<file path="src/rtl/mem_access_pkg.sv">
// Shared definitions for the load/store unit: FSM state encoding, RV32I
// funct3 width/sign codes, request legality check and store lane merge.
package mem_access_pkg;

  typedef enum logic [2:0] {
    S_IDLE,
    S_RD,
    S_WAIT,
    S_WR,
    S_RESP
  } state_t;

  localparam logic [2:0] F3_LB  = 3'b000;
  localparam logic [2:0] F3_LH  = 3'b001;
  localparam logic [2:0] F3_LW  = 3'b010;
  localparam logic [2:0] F3_LBU = 3'b100;
  localparam logic [2:0] F3_LHU = 3'b101;
  localparam logic [2:0] F3_SB  = 3'b000;
  localparam logic [2:0] F3_SH  = 3'b001;
  localparam logic [2:0] F3_SW  = 3'b010;

  // A request is an error when its funct3 is not a legal width code for its
  // direction, or when the address is not aligned to the access width.
  function automatic logic req_is_err(input logic       we,
                                      input logic [2:0] f3,
                                      input logic [1:0] lo);
    logic err;
    err = 1'b1;
    if (we) begin
      case (f3)
        F3_SB:   err = 1'b0;
        F3_SH:   err = lo[0];
        F3_SW:   err = (lo != 2'b00);
        default: err = 1'b1;
      endcase
    end else begin
      case (f3)
        F3_LB, F3_LBU: err = 1'b0;
        F3_LH, F3_LHU: err = lo[0];
        F3_LW:         err = (lo != 2'b00);
        default:       err = 1'b1;
      endcase
    end
    return err;
  endfunction

  // Read-modify-write merge for sub-word stores: only the addressed byte or
  // halfword of the captured memory word is replaced.
  function automatic logic [31:0] store_merge(input logic [31:0] word,
                                              input logic [31:0] wdata,
                                              input logic [2:0]  f3,
                                              input logic [1:0]  lo);
    logic [31:0] w;
    w = word;
    case (f3)
      F3_SB: begin
        case (lo)
          2'd0:    w[7:0]   = wdata[7:0];
          2'd1:    w[15:8]  = wdata[7:0];
          2'd2:    w[23:16] = wdata[7:0];
          default: w[31:24] = wdata[7:0];
        endcase
      end
      F3_SH: begin
        if (lo[1]) w[31:16] = wdata[15:0];
        else       w[15:0]  = wdata[15:0];
      end
      default: w = wdata;
    endcase
    return w;
  endfunction

endpackage

</file>
<file path="src/rtl/mem_load_align.sv">
// Load lane selection and extension.
// Ports:
//   word    - 32-bit memory word containing the addressed data
//   addr_lo - byte offset within the word (addr[1:0])
//   funct3  - RV32I load width/sign code
//   result  - sign/zero-extended load value (0 for non-load codes)
module mem_load_align
  import mem_access_pkg::*;
(
  input  logic [31:0] word,
  input  logic [1:0]  addr_lo,
  input  logic [2:0]  funct3,
  output logic [31:0] result
);

  logic [7:0]  byte_sel;
  logic [15:0] half_sel;

  always_comb begin
    case (addr_lo)
      2'd0:    byte_sel = word[7:0];
      2'd1:    byte_sel = word[15:8];
      2'd2:    byte_sel = word[23:16];
      default: byte_sel = word[31:24];
    endcase
    half_sel = addr_lo[1] ? word[31:16] : word[15:0];
  end

  always_comb begin
    result = '0;
    case (funct3)
      F3_LB:   result = {{24{byte_sel[7]}}, byte_sel};
      F3_LH:   result = {{16{half_sel[15]}}, half_sel};
      F3_LW:   result = word;
      F3_LBU:  result = {24'd0, byte_sel};
      F3_LHU:  result = {16'd0, half_sel};
      default: result = '0;
    endcase
  end

endmodule

</file>
<file path="src/rtl/mem_access_unit.sv">
// Single-outstanding load/store unit between an RV32I core and a word-wide
// synchronous data memory. Sub-word stores use read-modify-write.
// Ports:
//   clk, rst        - clock, asynchronous active-high reset
//   req_valid/ready - request handshake (ready only in IDLE)
//   req_we, req_funct3, req_addr, req_wdata - request fields
//   resp_valid      - one-cycle completion pulse
//   resp_rdata      - extended load data (0 unless successful load)
//   resp_err        - misaligned / illegal funct3, valid with resp_valid
//   mem_addr, mem_ren, mem_wen, mem_wdata - memory command
//   mem_rdata       - memory read data, valid the cycle after mem_ren
module mem_access_unit
  import mem_access_pkg::*;
#(
  parameter int MEM_AW = 10
) (
  input  logic              clk,
  input  logic              rst,
  input  logic              req_valid,
  output logic              req_ready,
  input  logic              req_we,
  input  logic [2:0]        req_funct3,
  input  logic [31:0]       req_addr,
  input  logic [31:0]       req_wdata,
  output logic              resp_valid,
  output logic [31:0]       resp_rdata,
  output logic              resp_err,
  output logic [MEM_AW-1:0] mem_addr,
  output logic              mem_ren,
  output logic              mem_wen,
  output logic [31:0]       mem_wdata,
  input  logic [31:0]       mem_rdata
);

  state_t              state, state_nxt;
  logic                accept;
  logic                req_err;
  logic                we_q;
  logic [2:0]          f3_q;
  logic [MEM_AW+1:0]   addr_q;
  logic [31:0]         wdata_q;
  logic                err_q;
  logic [31:0]         word_q;
  logic [31:0]         load_data;

  // Address bits above the memory range are architecturally ignored.
  logic unused_addr_hi;
  assign unused_addr_hi = ^req_addr[31:MEM_AW+2];

  assign req_err = req_is_err(req_we, req_funct3, req_addr[1:0]);

  mem_load_align u_align (
    .word    (word_q),
    .addr_lo (addr_q[1:0]),
    .funct3  (f3_q),
    .result  (load_data)
  );

  always_ff @(posedge clk or posedge rst) begin
    if (rst) begin
      state   <= S_IDLE;
      we_q    <= 1'b0;
      f3_q    <= '0;
      addr_q  <= '0;
      wdata_q <= '0;
      err_q   <= 1'b0;
      word_q  <= '0;
    end else begin
      state <= state_nxt;
      if (accept) begin
        we_q    <= req_we;
        f3_q    <= req_funct3;
        addr_q  <= req_addr[MEM_AW+1:0];
        wdata_q <= req_wdata;
        err_q   <= req_err;
      end
      if (state == S_WAIT) begin
        word_q <= mem_rdata;
      end
    end
  end

  always_comb begin
    state_nxt  = state;
    accept     = 1'b0;
    req_ready  = 1'b0;
    resp_valid = 1'b0;
    resp_err   = 1'b0;
    resp_rdata = '0;
    mem_ren    = 1'b0;
    mem_wen    = 1'b0;
    mem_addr   = '0;
    mem_wdata  = '0;
    case (state)
      S_IDLE: begin
        // Ready is gated by rst so it reads 0 for the whole reset pulse.
        req_ready = !rst;
        accept    = req_valid && !rst;
        if (accept) begin
          if (req_err)                         state_nxt = S_RESP;
          else if (req_we && req_funct3 == F3_SW) state_nxt = S_WR;
          else                                 state_nxt = S_RD;
        end
      end
      S_RD: begin
        mem_ren   = 1'b1;
        mem_addr  = addr_q[MEM_AW+1:2];
        state_nxt = S_WAIT;
      end
      S_WAIT: begin
        state_nxt = we_q ? S_WR : S_RESP;
      end
      S_WR: begin
        mem_wen   = 1'b1;
        mem_addr  = addr_q[MEM_AW+1:2];
        mem_wdata = store_merge(word_q, wdata_q, f3_q, addr_q[1:0]);
        state_nxt = S_RESP;
      end
      S_RESP: begin
        resp_valid = 1'b1;
        resp_err   = err_q;
        if (!err_q && !we_q) resp_rdata = load_data;
        state_nxt  = S_IDLE;
      end
      default: state_nxt = S_IDLE;
    endcase
  end

endmodule

</file>
<file path="config.mk">
export PLATFORM = asap7
export DESIGN_NAME = mem_access_unit
export DESIGN_NICKNAME = d
export VERILOG_FILES = /design/src/rtl/mem_access_pkg.sv /design/src/rtl/mem_load_align.sv /design/src/rtl/mem_access_unit.sv
export SDC_FILE = /design/constraint.sdc
export NUM_CORES = 1
export LEC_CHECK = 0
export ABC_AREA = 1
export BUFFER_PORTS_ARGS = -buffer_cell BUFx2_ASAP7_75t_R
export CORE_MARGIN = 2
export CORE_UTILIZATION = 57
export CORNER = TC
export CTS_BUF_LIST = BUFx4_ASAP7_75t_R BUFx8_ASAP7_75t_R
export DETAILED_ROUTE_END_ITERATION = 10
export PLACE_DENSITY = 0.85
export SKIP_CTS_REPAIR_TIMING = 1
export SLEW_MARGIN = 15
export SYNTH_ARGS = -nofsm -noshare
export SYNTH_HDL_FRONTEND = slang
export SYNTH_SLANG_ARGS = --single-unit
</file>
<file path="constraint.sdc">
# times in ps, capacitances in fF
create_clock -name clk -period 500 [get_ports clk]
set_input_delay 25 -clock clk [delete_from_list [all_inputs] [get_ports clk]]
set_output_delay 25 -clock clk [all_outputs]
set_load 5 [all_outputs]
</file>
# Word-level counts from Yosys, hierarchy flattened
# Cells that the tools add are included.
# Widths: inputs -> output; s select.
[classes] eq_ne=15 mux=28 n_reduce_logical=15
[op_table] operator="$pmux 32 s5" n=1
[op_table] operator="$mux 32" n=3
[op_table] operator="$pmux 32 s2" n=1
[op_table] operator="$mux 16" n=3
[op_table] operator="$mux 8" n=4
[op_table] operator="$pmux 8 s3" n=1
[op_table] operator="$eq 3x3->1 const B" n=5
[op_table] operator="$eq 3x2->1 const B" n=4
[op_table] operator="$pmux 3 s4" n=1
[op_table] operator="$mux 10" n=1
[op_table] operator="$eq 3x1->1 const B" n=3
[op_table] operator="$logic_not 3->1" n=3
[op_table] operator="$mux 3" n=3
[op_table] operator="$mux 1" n=7
[op_table] operator="$pmux 1 s3" n=2
[op_table] operator="$reduce_or 2->1" n=3
[op_table] operator="$logic_and 1x1->1" n=3
[op_table] operator="$logic_not 1->1" n=3
[op_table] operator="$reduce_or 3->1" n=1
[op_table] operator="$eq 2x1->1 const B" n=1
[op_table] operator="$eq 2x2->1 const B" n=1
[op_table] operator="$logic_not 2->1" n=1
[op_table] operator="$mux 2" n=1
[op_table] operator="$ne 2x2->1 const B" n=1
[op_table] operator="$reduce_bool 2->1" n=1
[word_totals] regBits=84 input_bits=103 out_inout_bits=79 word_cells=65

# Longest topological paths before layout
[logic_depth] ltp_word=7 mapped_depth=9 ltp_nobuf=7

# Cells and area by module
# A second synthesis with hierarchy kept.
[unflattened] cells_unflattened=739 hier_area_um2=95.368
[modules_own_cells] module="mem_access_unit" instances=1 cells_per_inst=574 area_per_inst_um2=76.458 seq_area_each_um2=31.843
[modules_own_cells] module="mem_load_align" instances=1 cells_per_inst=165 area_per_inst_um2=18.910 seq_area_each_um2=0.000

# Worst setup path after synthesis
# OpenSTA, ideal clock, no wires.
[synth_path] path_type="input port to flip-flop" from="input rst" to="register addr_q[0]" setup_ps=19.0 arrival_time_ps=453.0 t_required_ps=481.0 slack_ps=28.0 cell_stages=6 n_path_buf=2 cell_sequence="INVx1 AND2x2 AND2x4 BUFx3 BUFx3 AO21x1"
[synth_via] elab_chain_cells=3
[synth_rtl] item="start: declaration" line="mem_access_unit.sv:18" rtl="input logic rst,"
[synth_rtl] item="$logic_not 1->1" line="mem_access_unit.sv:98" rtl="accept = req_valid && !rst;"
[synth_rtl] item="$logic_and 1x1->1" line="mem_access_unit.sv:98"
[synth_rtl] item="$mux 1" line="mem_access_unit.sv:94" rtl="case (state)"
[synth_rtl] item="end signal: assignment" line="mem_access_unit.sv:73" rtl="addr_q <= req_addr[MEM_AW+1:0];"
[synth_rtl] item="end: declaration" line="mem_access_unit.sv:40" rtl="logic [MEM_AW+1:0] addr_q;"
# No other way between the ends.
# A chain may end at the register's enable or synchronous reset.

# Worst setup path after layout
[layout_path] from="register addr_q[1]" to="output resp_rdata[24]"
[layout_via] elab_chain_cells=5 elab_cells_between_ends=8 classes_between="eq/ne: 2; mux: 5; reduce/logical: 1"
[layout_rtl] item="$eq 2x2->1 (tied with other cells)" line="mem_load_align.sv:20" rtl="case (addr_lo)"
[layout_rtl] item="$pmux 8 s3" line="mem_load_align.sv:20"
[layout_rtl] item="$pmux 32 s5 *" line="mem_load_align.sv:31" rtl="case (funct3)"
[layout_rtl] item="$mux 32 *" line="mem_access_unit.sv:122" rtl="if (!err_q && !we_q) resp_rdata = load_data;"
[layout_rtl] item="$mux 32 *" line="mem_access_unit.sv:94"
[layout_rtl] item="end: declaration" line="mem_access_unit.sv:26" rtl="output logic [31:0] resp_rdata,"
# Mark *: on every way between the ends. The rest lies on a longest branch, timed or not.

==> metrics.yaml <==
status: "complete, no violations"
cts_buffers: 9
yosysWarningCount: 1
totalWireLength_um: 2760
grtUsageTotal: 0.100
fp.dieW_um: 17.1
clock_tree.root_cell: "BUFx4"
worst_slack_ps: 29.3
drv_cap: 0
pwr_density_cell_nw_per_um2: 11900
synthCells: 812
rsz0062_at_grt: "false"
n_antenna_cell: 0
layout_commonest_cell: "BUFx2"
endpoint_kind: "primary output"
synth_seq_cells: 84
wl_per_cell_um: 2.16
setup.worst_path.class: "flip-flop to primary output"
layout-drive-gt1-share: 0.337
critPathMaxFanout: 16
route.detailed.drc: 0
synth_area_um2: 98.5
hold_class: "primary input to asynchronous set/reset pin"
start_util: 0.582
place.gp.congestion: 0.607
clockBufferDepth: 2
grt-ovfl-total: 0
critPathLaunch: "addr_q[1]$_DFFE_PP0P_"
ioPinCount: 182
pre_cts_ws_ps: 92.2
h-tree-depth: 3
drtPass1Iterations: 4
setup_tns_ps: 0
netSwitchingPower_uw: 786
critical_path_required_ps: 475
clk_latency_ps: 66
sw_frac_of_total: 0.523
crit_arrival_ps: 446
fin_worst_skew_ps: 4.47
clkTransAtPathRegs_ps: 27
grt_pass1_vias: 6984
m2_length_um: 841
worstMarginPinSlew_ps: 188
ant_nets: 0
setup_viol: 0
drt_iter0_drc: 256
io_buffers: 161
synth.avg_cell_area_um2: 0.121
cts_tree: "done"
areaGrowthSynthToFinish_pct: 28.1
num_vias: 8720
dieArea_um2: 294
hold_viol: 0
final_nets: 1280
reg2reg_setup_slack_ps: 138
min_period_ps: 471
rr_worst_depth: 5
combinationalPowerShare: 0.607
wl_m3_um: 1390
synth-seq-area-share: 0.323
fin_crit_sh: 0.941
clock_sinks: 84
fillers: 807
pwr-share-seq: 0.314
maxSlewHeadroom: 0.413
via_per_inst: 6.82
p_clk_frac: 0.078
p_int_uw: 718
reg2reg_to: "wdata_q[15]$_DFFE_PP0P_"
dr_wl_m4_um: 408
yosysUniqueCellTypes: 31
die_h_um: 17.1
rr_startpoint: "state[2]$_DFFE_PP0P_"
rows: 48
slew_viol_final: 0
cp-start-kind: "flip-flop"
ir_worst_vdd_v: 0.00372
core-area_um2: 169
final_cell_mix: "BUFx2, NOR2x1, AO21x1"
fmax_mhz: 2120
grt_max_degree: 54
p_leak_uw: 0.0893
dp_hpwl_um: 1950
grt_pass1_wl_um: 3780
[stage by stage]
| step | util | cell area (um^2) | hold slack, ps | instances | power (uW) |
|---|---|---|---|---|---|
| after floorplan | - | 102 | 32.9 | 895 | 1270 |
| final | 0.745 | 126 | 3.31 | 1278 | 1500 |
| after global placement | 0.666 | 113 | 49.5 | 1101 | 1340 |
| after global routing | 0.745 | 126 | 2.17 | 1278 | 1550 |
| after detailed placement | 0.666 | 113 | 49.8 | 1101 | 1350 |
| after CTS | 0.675 | 114 | -26.0 | 1117 | 1460 |
[state kept, by name, indices dropped and copies added (netlist names)]
register	flops
we_q	1
state	3
err_q	1
f3_q	3
wdata_q	32
addr_q	12
word_q	32
[power by group through the flow]
stage	Sequential [uW]	Clock [uW]	Combinational [uW]
2_1_floorplan	409	0	858
4_1_cts	468	117	877
3_5_place_dp	473	0	875
5_1_grt	477	124	951
3_3_place_gp	473	0	865
6_report	473	118	913
[final cells by class]
type                       instances  area [um^2]  area share
tie                               84         3.67      0.0291
tap                               96         2.80      0.0222
clock inverter                     4        0.292     0.00231
timing repair buffer             339         25.0       0.198
sequential                        84         31.8       0.252
multi-input combinational        579         57.6       0.456
inverter                          80         3.65      0.0289
clock buffer                      12         1.30      0.0103
[how the worst max path moves through the flow]
stage | end | slack, ps
after floorplan | addr_q[0]$_DFFE_PP0P_ | 28
after global placement | resp_rdata[26] | 97
after detailed placement | resp_rdata[24] | 92
after CTS | resp_rdata[24] | 17
after global routing | resp_rdata[24] | 16
final | resp_rdata[24] | 29
[synthesized netlist by cell type]
library cell / count / area share
BUFx3: 14 / 0.012
AND2x2: 14 / 0.012
BUFx2: 50 / 0.037
AOI211x1: 19 / 0.034
OA22x2: 1 / 0.0015
OAI21x1: 13 / 0.015
NOR2x2: 3 / 0.0044
INVx1: 75 / 0.033
AOI22x1: 12 / 0.018
NOR3x1: 3 / 0.0049
OR4x1: 3 / 0.0031
NAND2x2: 3 / 0.0044
AOI21x1: 88 / 0.10
INVx4: 1 / 0.00089
OR3x1: 11 / 0.0098
DFFASRHQNx1: 84 / 0.32
OAI22x1: 1 / 0.0015
NAND3x1: 1 / 0.0016
AND2x4: 2 / 0.0030
OA21x2: 13 / 0.013
NOR2x1: 196 / 0.17
TIEHIx1: 1 / 0.00044
NAND2x1: 51 / 0.045
AND4x1: 2 / 0.0021
INVx3: 1 / 0.00074
AO22x1: 11 / 0.015
AO21x1: 111 / 0.099
BUFx4f: 1 / 0.0012
INVx2: 3 / 0.0018
BUFx6f: 3 / 0.0044
AND3x1: 21 / 0.019
[worst max-delay path: stages (launching register included)]
cell and delay (ps):
DFFASRHQNx1 110, INVx2 61, NOR3x1 24, NOR2x1 17, NAND2x1 23, AOI21x1 78, AOI21x1 22, BUFx2 34
[metal layers]
layer  GRT usage  share of wire  up-vias
M1             -              -     3295
M3         0.185           0.50      786
M6             0              0        0
M4        0.0467           0.15      111
M2         0.219           0.30     4528
M7             0              0        -
M5        0.0434          0.042        0
[cells by family after synthesis]
family                 after synthesis  synth area share
and+or+nand+nor                    310             0.284
buffers and inverters              148            0.0918
DFF                                 84             0.323
AOI/OAI and AO/OA                  269             0.301
other                                1          0.000444
Power figures use the tool's default switching activity.
